<file path="src/rtl/fft_pkg.sv">
// ============================================================================
// Module  : fft_pkg
// Brief   : Shared constants and types for the 512-point, 16-lane FFT front end.
// Revision: 1.0 - initial release
// ============================================================================
`default_nettype none

package fft_pkg;

    localparam int LANES      = 16;
    localparam int SR_DEPTH   = 256;
    localparam int HALF_BEATS = 16;

    typedef logic [3:0] row_t;

    typedef enum logic [1:0] {
        IDLE = 2'd0,
        FILL = 2'd1,
        BFLY = 2'd2
    } step0_state_e;

endpackage

`default_nettype wire

</file>
<file path="src/rtl/fft_beat_counter.sv">
// ============================================================================
// Module  : fft_beat_counter
// Brief   : Beat counter with enable, synchronous clear and terminal-count flags.
// Revision: 1.0 - initial release
// ============================================================================
`default_nettype none

module fft_beat_counter #(
    parameter int WIDTH = 5
) (
    input  logic             clk,
    input  logic             rst,
    input  logic             en,
    input  logic             clr,
    output logic [WIDTH-1:0] count,
    output logic             tc,
    output logic             half_tc
);

    localparam logic [WIDTH-1:0] c_all_ones = '1;
    localparam logic [WIDTH-1:0] c_half_end = {1'b0, {(WIDTH-1){1'b1}}};

    logic [WIDTH-1:0] r_count;

    always_ff @(posedge clk) begin
        if (rst || clr) begin
            r_count <= '0;
        end else if (en) begin
            r_count <= r_count + WIDTH'(1);
        end
    end

    assign count   = r_count;
    assign tc      = (r_count == c_all_ones);
    assign half_tc = (r_count == c_half_end);

endmodule

`default_nettype wire

</file>
<file path="src/rtl/fft_step0_seq.sv">
// ============================================================================
// Module  : fft_step0_seq
// Brief   : Beat sequencer for the first radix-2 stage (fill, then butterfly).
// Revision: 1.0 - initial release
// ============================================================================
`default_nettype none

module fft_step0_seq
    import fft_pkg::*;
#(
    parameter int HALF_BEATS = 16,
    parameter int ROT_START  = 8,
    parameter int FCNT_W     = 16
) (
    input  logic              clk,
    input  logic              rst,
    input  logic              valid,
    input  logic              clear,
    output logic              sr_shift_en,
    output logic              bfly_en,
    output logic [3:0]        bfly_row,
    output logic              out_en,
    output logic [3:0]        out_row,
    output logic              out_rot,
    output logic              frame_start,
    output logic              frame_done,
    output logic              busy,
    output logic [FCNT_W-1:0] frame_cnt
);

    localparam logic [4:0] c_half = 5'(HALF_BEATS);
    localparam row_t       c_rot  = 4'(ROT_START);

    step0_state_e      r_state;
    logic              r_out_en;
    row_t              r_out_row;
    logic              r_out_rot;
    logic              r_frame_done;
    logic [FCNT_W-1:0] r_frame_cnt;

    logic       w_acc;
    logic [4:0] w_cnt;
    logic       w_tc;
    logic       w_half_tc;
    logic       w_bfly_en;
    row_t       w_bfly_row;
    logic       w_last;

    assign w_acc = valid & ~clear;

    fft_beat_counter #(
        .WIDTH (5)
    ) u_beat_cnt (
        .clk     (clk),
        .rst     (rst),
        .en      (w_acc),
        .clr     (clear),
        .count   (w_cnt),
        .tc      (w_tc),
        .half_tc (w_half_tc)
    );

    assign w_bfly_en  = w_acc & (r_state == BFLY);
    assign w_bfly_row = w_bfly_en ? row_t'(w_cnt - c_half) : '0;
    assign w_last     = w_bfly_en & w_tc;

    always_ff @(posedge clk) begin
        if (rst) begin
            r_state      <= IDLE;
            r_out_en     <= 1'b0;
            r_out_row    <= '0;
            r_out_rot    <= 1'b0;
            r_frame_done <= 1'b0;
            r_frame_cnt  <= '0;
        end else if (clear) begin
            // Abort drops the frame but keeps the completed-frame tally.
            r_state      <= IDLE;
            r_out_en     <= 1'b0;
            r_out_row    <= '0;
            r_out_rot    <= 1'b0;
            r_frame_done <= 1'b0;
        end else begin
            case (r_state)
                IDLE:    if (w_acc)             r_state <= FILL;
                FILL:    if (w_acc && w_half_tc) r_state <= BFLY;
                BFLY:    if (w_last)            r_state <= IDLE;
                default:                        r_state <= IDLE;
            endcase

            r_out_en     <= w_bfly_en;
            r_frame_done <= w_last;
            if (w_bfly_en) begin
                r_out_row <= w_bfly_row;
                r_out_rot <= (w_bfly_row >= c_rot);
            end
            if (w_last) begin
                r_frame_cnt <= r_frame_cnt + FCNT_W'(1);
            end
        end
    end

    assign sr_shift_en = w_acc;
    assign bfly_en     = w_bfly_en;
    assign bfly_row    = w_bfly_row;
    assign frame_start = w_acc & (w_cnt == 5'd0);
    assign out_en      = r_out_en;
    assign out_row     = r_out_row;
    assign out_rot     = r_out_rot;
    assign frame_done  = r_frame_done;
    assign busy        = (r_state != IDLE);
    assign frame_cnt   = r_frame_cnt;

endmodule

`default_nettype wire
</file>
<file path="config.mk">
export PLATFORM = asap7
export DESIGN_NAME = fft_step0_seq
export DESIGN_NICKNAME = d
export VERILOG_FILES = /design/src/rtl/fft_pkg.sv /design/src/rtl/fft_beat_counter.sv /design/src/rtl/fft_step0_seq.sv
export SDC_FILE = /design/constraint.sdc
export NUM_CORES = 1
export LEC_CHECK = 0
export BUFFER_PORTS_ARGS = -buffer_cell BUFx2_ASAP7_75t_R
export CORE_UTILIZATION = 55
export CORNER = TC
export DETAILED_ROUTE_END_ITERATION = 10
export HOLD_SLACK_MARGIN = 8.0
export PLACE_DENSITY = 0.81
export SYNTH_ARGS = -nofsm -noshare
export SYNTH_HDL_FRONTEND = slang
export SYNTH_HIERARCHICAL = 1
export SYNTH_MINIMUM_KEEP_SIZE = 0
export SYNTH_SLANG_ARGS = --single-unit
</file>
<file path="constraint.sdc">
# times in ps, capacitances in fF
create_clock -name clk -period 860 [get_ports clk]
set_input_delay 258 -clock clk [delete_from_list [all_inputs] [get_ports clk]]
set_output_delay 258 -clock clk [all_outputs]
set_load 3 [all_outputs]
</file>
==> impl_metrics.ini, run 1 <==
[clock_network]
htreeDepth = 2
cts_tree = built
numCtsBuffers = 5
cts.sinks = 29
holdBufCountCts = 0
clock_latency_ps = 49
ctsLongestPathBuffers = 2
ctsResizeCount = 0
clk_pin_slew_ps = 25
ctsRootBufferMaster = BUFx2
cts_setup_buffers = 0

[timing]
min_period_over_period = 0.8041
fin_skew_ps = 3.882
final.setup.tns_ps = 0
maxSlewHeadroom = 0.6734
setup_slack_ps = 168.5
slew_viol_final = 0
clock.fmax_ghz = 1.446
rsz0062_at_grt = false
finalSetupViolCount = 0
min_period_ps = 691.5
hold_viol = 0
max_slew.worst_pin.slew_ps = 104.5

[routing]
drt_first_pass_iters = 2
via_per_inst = 5.923
num_vias = 1463
drc_errors = 0
post_drt_wl_per_cell_um = 1.397
drt-total-wl_um = 345
ant_nets = 0
drt_iter0_drc = 25

[critical_path]
start_kind = primary input
crit_required_ps = 602
r2r_setup_slack_ps = 492
arrival_ps = 433
path_class = in -> out
path_max_fanout = 7
end_kind = output pin

[synth]
ys_seq_area_frac = 0.4146
synthArstFlopShare = 0
synth_top_area_frac = 0.4146
ys_top_cells_by_area = DFFHQNx1 (41%), INVx1 (7.1%), AND2x2 (6.0%)
synth_seq_cells = 29
yosysUniqueCellTypes = 25
syn-mean-instance-area_um2 = 0.1229
synthCells = 166
yosysWarnings = 33
synth_largest_area_cell = DFFHQNx1
synth_nets = 170
synth_ff_type = DFFHQNx1
synthesis.area_um2 = 20.40

[finish]
fillers = 209
drive_gt1_frac = 0.3990
antenna_cells = 0
nNetsFinal = 207
syn2layout_area_growth_pct = 19.66

[global_routing]
globalRoutem4Util = 0.03620
grt_pass1_vias = 1449
grt_usage = 0.07056
grt_pass1_wl_um = 598
grtUsagem3 = 0.1298
top_usage_layer = M2
grt_max_degree = 17
overflow = 0
use_m2 = 0.1419

[power_and_ir_drop]
power_density_nw_per_um2 = 2649
combPwrFrac = 0.043
switching_share = 0.2293
clock_power_share = 0.339
p_int_w = 0.00004980
power_frac_seq = 0.618
p_sw_w = 0.00001483
max-vdd-ir-drop_mv = 0.7835
leakage_nw = 23.98

[die]
initial_utilization = 0.5678
io_pins = 35
core-area_um2 = 35.93
die_area_um2 = 65.43
die_h_um = 8.089
rows = 22
die_width_um = 8.089

[placement]
dpl_worst_slack_ps = 171.0
routabilityCongestion = 0.5512
port_buffers = 34
post-dp-hpwl_um = 274.6

[job]
maxCapViolCount = 0

[worst_hold_path]
min_path_type = reg -> reg

[run_status]
status = complete, no violations
## through the flow
step                      std cells  hold slack, ps  utilization    power, W  area [um^2]
final                           247           68.97       0.6794  0.00006466        24.41
after CTS                       247           69.03       0.6794  0.00006495        24.41
after global routing            247           70.61       0.6794  0.00006628        24.41
after detailed placement        240           69.30       0.6640  0.00004444        23.85
after floorplan                 166           66.07            -  0.00004358        20.40
after global placement          240           68.83       0.6640  0.00004441        23.85
## cell usage in the layout (no fill, tap or decap), drive strengths merged
| cell | count |
|---|---|
| AO21 | 2 |
| OR5 | 3 |
| AND3 | 15 |
| DFFHQN | 29 |
| BUF | 41 |
| NAND2 | 7 |
| AO31 | 2 |
| OR2 | 5 |
| OA21 | 7 |
| OR3 | 10 |
| OAI21 | 5 |
| AOI21 | 1 |
| OR4 | 11 |
| AND4 | 1 |
| OA211 | 2 |
| NOR2 | 7 |
| XNOR2 | 6 |
| AND2 | 14 |
| INV | 35 |
## worst paths after layout
| path | from | to | depth (start not counted) |
|---|---|---|---|
| setup / recovery | valid | bfly_row[1] | 6 |
| hold / removal | frame_cnt[2] | frame_cnt[2] | 2 |
| setup reg to reg | u_beat_cnt/count[0] | frame_cnt[14] | 7 |
| hold reg to reg | frame_cnt[2] | frame_cnt[2] | 2 |
## layer usage
layer	routed length, um	part of all wire	up-vias
M7	0	0	-
M6	0	0	0
M5	20	0.058	0
M4	34	0.099	24
M3	163	0.47	78
M2	126	0.37	754
M1	-	-	607
## cell usage after synthesis (5+ instances only)
master,instances
AND2x2,14
AND3x1,12
DFFHQNx1,29
NAND2x1,7
OAI21x1,5
OR3x1,10
OA21x2,7
OR4x1,9
NOR2x1,7
INVx1,33
## layout make-up
| cell class | instances | area (um^2) | area share |
|---|---|---|---|
| Multi-Input combinational cell | 98 | 10.07 | 0.4128 |
| Sequential cell | 29 | 8.456 | 0.3465 |
| Timing Repair Buffer | 34 | 2.479 | 0.1016 |
| Inverter | 35 | 1.560 | 0.06392 |
| Tap cell | 44 | 1.283 | 0.05257 |
| Clock buffer | 7 | 0.5540 | 0.02270 |
## logic make-up after synthesis
kind of cell | share of synthesized area
AOI/OAI and AO/OA | 0.1122
and+or+nand+nor | 0.3324
buffers and inverters | 0.09149
xor gates and xnor gates | 0.04932
DFF | 0.4146
## worst max-delay path, cell delays in order
cell    delay [ps]
BUFx2           13
INVx1           15
OR4x1           59
INVx1           33
AND2x2          29
BUFx2           24
## registers in the layout (all words and copies together), names as in the netlist
signal / count
frame_done: 1
u_beat_cnt/count: 5
r_state: 2
frame_cnt: 16
out_row: 4
out_en: 1
## power by group through the flow
stage | clock network (W) | logic (W) | registers [W]
floorplan | 0 | 0.00000193 | 0.0000416
detailed placement | 0 | 0.00000276 | 0.0000417
CTS | 0.0000223 | 0.00000277 | 0.0000399
finish | 0.0000219 | 0.00000278 | 0.0000399
global route | 0.0000234 | 0.00000292 | 0.0000399
global placement | 0 | 0.00000275 | 0.0000417
No activity file was read; power rests on OpenSTA's default activity.
==> run 2, diff against run 1 <==
--- a/config.mk
+++ b/config.mk
@@ -6,11 +6,11 @@
 export NUM_CORES = 1
 export LEC_CHECK = 0
 export BUFFER_PORTS_ARGS = -buffer_cell BUFx2_ASAP7_75t_R
-export CORE_UTILIZATION = 55
+export CORE_UTILIZATION = 54
 export CORNER = TC
 export DETAILED_ROUTE_END_ITERATION = 10
 export HOLD_SLACK_MARGIN = 8.0
-export PLACE_DENSITY = 0.81
+export PLACE_DENSITY = 0.8
 export SYNTH_ARGS = -nofsm -noshare
 export SYNTH_HDL_FRONTEND = slang
 export SYNTH_HIERARCHICAL = 1
==> constraint.sdc (replaced) <==
# times in ps, capacitances in fF
create_clock -name clk -period 720 [get_ports clk]
set_input_delay 216 -clock clk [delete_from_list [all_inputs] [get_ports clk]]
set_output_delay 216 -clock clk [all_outputs]
set_load 3 [all_outputs]
==> impl_metrics.ini, run 2 (synthesis gave the netlist of run 1 again) <==
[global_routing]
grt_pass1_vias = 1368
grt_pass1_wl_um = 571
grt_usage = 0.06592
overflow = 0
grt_max_degree = 17

[finish]
utilization = 0.6802
syn2layout_area_growth_pct = 20.87
antenna_cells = 0
layout.cells.non_filler = 248
largest_reg_flops = 16
final_common_cell = BUFx2
fillers = 229
final_cell_mix = BUFx2 (39), INVx1 (33), DFFHQNx1 (29)
drive_gt1_frac = 0.4020
nNetsFinal = 207

[timing]
min_period_over_period = 0.8416
min_period_ps = 605.9
hold_viol = 0
final.setup.tns_ps = 0
rsz0062_at_grt = false
slew_viol_final = 0
clock.fmax_ghz = 1.650
maxSlewHeadroom = 0.6763
fin_skew_ps = 4.584
max_slew.worst_pin.slew_ps = 103.6
finalSetupViolCount = 0

[routing]
drt_iter0_drc = 30
ant_nets = 0
drc_errors = 0
drt-total-wl_um = 342
via_per_inst = 5.863
drt_first_pass_iters = 2
num_vias = 1454
post_drt_wl_per_cell_um = 1.379

[job]
maxCapViolCount = 0

[die]
rows = 22
core-area_um2 = 36.25
io_pins = 35
initial_utilization = 0.5627
die_area_um2 = 66.34
die_h_um = 8.145
die_width_um = 8.145

[critical_path]
crit_required_ps = 504
cp.buffers_inverters = 4
path_max_fanout = 7
arrival_ps = 390
end_kind = output pin
path_class = in -> out
crit_path_top_delay_cell = OR4x1
cp_cell_sequence = BUFx2 > INVx1 > OR4x1 > INVx1 > AND2x2 > BUFx2
crit_family = simple AND/OR/NAND/NOR gates
start_kind = primary input
critPathMaxStageDelay_ps = 59

[placement]
port_buffers = 34
post-dp-hpwl_um = 270.1
routabilityCongestion = 0.4781
dp_cells = 240

[clock_network]
htreeDepth = 2
clock_latency_ps = 50
cts.sinks = 29
ctsResizeCount = 0
numCtsBuffers = 5
ctsLongestPathBuffers = 2
cts_tree = built
holdBufCountCts = 0
cts_setup_buffers = 0
clk_pin_slew_ps = 29
ctsRootBufferMaster = BUFx2

[power_and_ir_drop]
max-vdd-ir-drop_mv = 1.140
power_w = 0.00008516
leakage_nw = 24.36
power_density_nw_per_um2 = 3454

[worst_hold_path]
min_path_type = reg -> reg

[run_status]
status = complete, no violations
==> run 2: power breakdown <==
part / leakage, nW / switching (W) / internal [W]
logic: 17.1 / 0.00000223 / 0.00000107
registers: 6.34 / 0.000000200 / 0.0000475
clock network: 0.921 / 0.0000163 / 0.0000179
==> run 2: area by class of cell <==
cell class | count | area, um^2 | area share
well taps | 44 | 1.283 | 0.05204
clock buffers | 8 | 0.8019 | 0.03253
flip-flops and latches | 29 | 8.456 | 0.3430
inverters | 35 | 1.560 | 0.06328
repair buffers | 34 | 2.479 | 0.1005
multi-input cells | 98 | 10.07 | 0.4086
==> run 2: layer usage <==
layer  track usage  routed length (um)  part of all wire  vias to the layer above
M5         0.02404                  14             0.041                        0
M6               0                   0                 0                        0
M1               -                   -                 -                      609
M7               0                   0                 0                        -
M4         0.03220                  28             0.082                       25
M3          0.1233                 160              0.47                       67
M2          0.1448                 138              0.40                      753
==> run 2: final timing paths <==
kind,depth (start not counted),start,to,slack [ps]
max,6,valid,bfly_row[0],114
max reg2reg,7,u_beat_cnt/count[0],frame_cnt[14],352
min reg2reg,2,frame_cnt[2],frame_cnt[2],70
min,2,frame_cnt[2],frame_cnt[2],70
==> run 2: worst register-to-register path, stage by stage (launching register included) <==
cell and delay [ps]:
DFFHQNx1 71, OR4x2 61, NOR2x1 18, INVx1 13, OR5x1 78, OR3x1 63
OAI21x1 21, AND3x2 29
==> run 2: through the flow <==
stage                     worst slack, ps  instance area [um^2]  hold slack, ps
final                               114.1                 24.65           69.99
after global routing                107.0                 24.65           71.53
after CTS                           114.0                 24.65           69.64
after detailed placement            114.2                 23.85           70.33
after global placement              118.8                 23.85           68.68
after floorplan                     146.6                 20.40           66.07
==> run 3, diff against run 2 <==
--- a/config.mk
+++ b/config.mk
@@ -6,11 +6,11 @@
 export NUM_CORES = 1
 export LEC_CHECK = 0
 export BUFFER_PORTS_ARGS = -buffer_cell BUFx2_ASAP7_75t_R
-export CORE_UTILIZATION = 54
+export CORE_UTILIZATION = 49
 export CORNER = TC
 export DETAILED_ROUTE_END_ITERATION = 10
 export HOLD_SLACK_MARGIN = 8.0
-export PLACE_DENSITY = 0.8
+export PLACE_DENSITY = 0.77
 export SYNTH_ARGS = -nofsm -noshare
 export SYNTH_HDL_FRONTEND = slang
 export SYNTH_HIERARCHICAL = 1
==> constraint.sdc (replaced) <==
# times in ps, capacitances in fF
create_clock -name clk -period 480 [get_ports clk]
set_input_delay 144 -clock clk [delete_from_list [all_inputs] [get_ports clk]]
set_output_delay 144 -clock clk [all_outputs]
set_load 3 [all_outputs]
==> impl_metrics.ini, run 3 (synthesis gave the netlist of run 1 again) <==
[timing]
min_period_over_period = 0.9145
clock.fmax_ghz = 2.278
rsz0062_at_grt = false
maxSlewHeadroom = 0.6706
min_period_ps = 439.0
max_slew.worst_pin.slew_ps = 105.4
finalSetupViolCount = 0
slew_viol_final = 0
setup_slack_ps = 41.05
fin_skew_ps = 3.365
final.setup.tns_ps = 0
hold_viol = 0

[critical_path]
crit_path_top_delay_cell = OR4x1
r2r_cells = 7
start_kind = primary input
cp_cell_sequence = BUFx2 > INVx1 > OR4x1 > INVx1 > AND2x2 > BUFx2
worstReg2RegEnd = frame_cnt[14]
r2r_setup_slack_ps = 113
path_class = in -> out
crit_required_ps = 336
timing.rr.start = u_beat_cnt/count[0]
path_max_fanout = 6
arrival_ps = 295
end_kind = output pin
critPathMaxStageDelay_ps = 44

[finish]
utilization = 0.6205
final_cell_mix = BUFx2 (40), INVx1 (33), DFFHQNx1 (29)
drive_gt1_frac = 0.4020
fillers = 210
syn2layout_area_growth_pct = 20.37
final_common_cell = BUFx2
layout.cells.non_filler = 250
antenna_cells = 0
largest_reg_flops = 16
nNetsFinal = 208

[job]
maxCapViolCount = 0

[die]
die_h_um = 8.451
rows = 23
core-area_um2 = 39.57
io_pins = 35
initial_utilization = 0.5155
die_width_um = 8.451
die_area_um2 = 71.42

[global_routing]
grt_usage = 0.06708
grt_pass1_wl_um = 586
overflow = 0
grt_max_degree = 17
grt_pass1_vias = 1411

[worst_hold_path]
hp-start = frame_cnt[2]
min_path_type = reg -> reg
min_to = frame_cnt[2]
worstHoldPathCells = 2

[routing]
drt_iter0_drc = 24
drc_errors = 0
ant_nets = 0
drt-total-wl_um = 357
post_drt_wl_per_cell_um = 1.428
drt_first_pass_iters = 3
via_per_inst = 5.796
num_vias = 1449

[clock_network]
htreeDepth = 2
ctsRootBufferMaster = BUFx2
ctsResizeCount = 0
clk_pin_slew_ps = 26
clock_latency_ps = 49
cts_tree = built
holdBufCountCts = 0
ctsLongestPathBuffers = 2
numCtsBuffers = 5
cts_setup_buffers = 0
cts.sinks = 29

[run_status]
status = complete, no violations

[power_and_ir_drop]
power_density_nw_per_um2 = 4723
max-vdd-ir-drop_mv = 1.354
leakage_nw = 24.19

[placement]
dpl_worst_slack_ps = 43.21
routabilityCongestion = 0.4675
post-dp-hpwl_um = 284.7
port_buffers = 34
dp_cells = 243
[run 3: cell types whose count changed in the layout (fill, tap and decap cells not counted)]
cell / before / now
BUFx10: 1 / 0
BUFx2: 39 / 40
BUFx3: 0 / 1
BUFx4f: 2 / 1
[run 3: worst max-delay path by stage]
stage / startpoint / end
finish: valid / bfly_row[1]
global route: valid / bfly_row[1]
CTS: valid / bfly_row[1]
detailed placement: valid / bfly_row[1]
global placement: valid / bfly_row[3]
floorplan: valid / bfly_row[0]
[run 3: per-stage QoR]
step                hold WS (ps)    power, W  area, um^2
floorplan                  66.07  0.00007807       20.40
global placement           69.21  0.00007951       24.00
detailed placement         70.98  0.00007961       24.00
CTS                        70.61   0.0001163       24.55
global route               72.85   0.0001189       24.55
finish                     70.19   0.0001160       24.55
[run 3: where the power goes]
group          internal, W  leakage, nW  switching [W]
Sequential       0.0000712         6.34    0.000000298
Combinational   0.00000160         17.3     0.00000337
Clock            0.0000164        0.546      0.0000230
Total            0.0000892         24.2      0.0000267
[run 3: area by class of cell]
| class | instances | area, um^2 | area share |
|---|---|---|---|
| multi-input combinational | 98 | 10.07 | 0.4103 |
| clock buffer | 7 | 0.5540 | 0.02257 |
| tap | 46 | 1.341 | 0.05463 |
| timing repair buffer | 35 | 2.566 | 0.1045 |
| inverter | 35 | 1.560 | 0.06354 |
| sequential | 29 | 8.456 | 0.3444 |
[run 3: critical path: cells and delay by family]
family	cells	cell delay, ps
AND/OR/NAND/NOR	2	73
buffers and inverters	4	77
[run 3: layer usage]
| layer | GRT usage | vias up | part of all wire | routed length (um) |
|---|---|---|---|---|
| M7 | 0 | - | 0 | 0 |
| M6 | 0 | 0 | 0 | 0 |
| M5 | 0.04096 | 0 | 0.067 | 24 |
| M4 | 0.02521 | 30 | 0.062 | 22 |
| M3 | 0.1292 | 68 | 0.48 | 173 |
| M2 | 0.1354 | 743 | 0.39 | 138 |
| M1 | - | 608 | - | - |
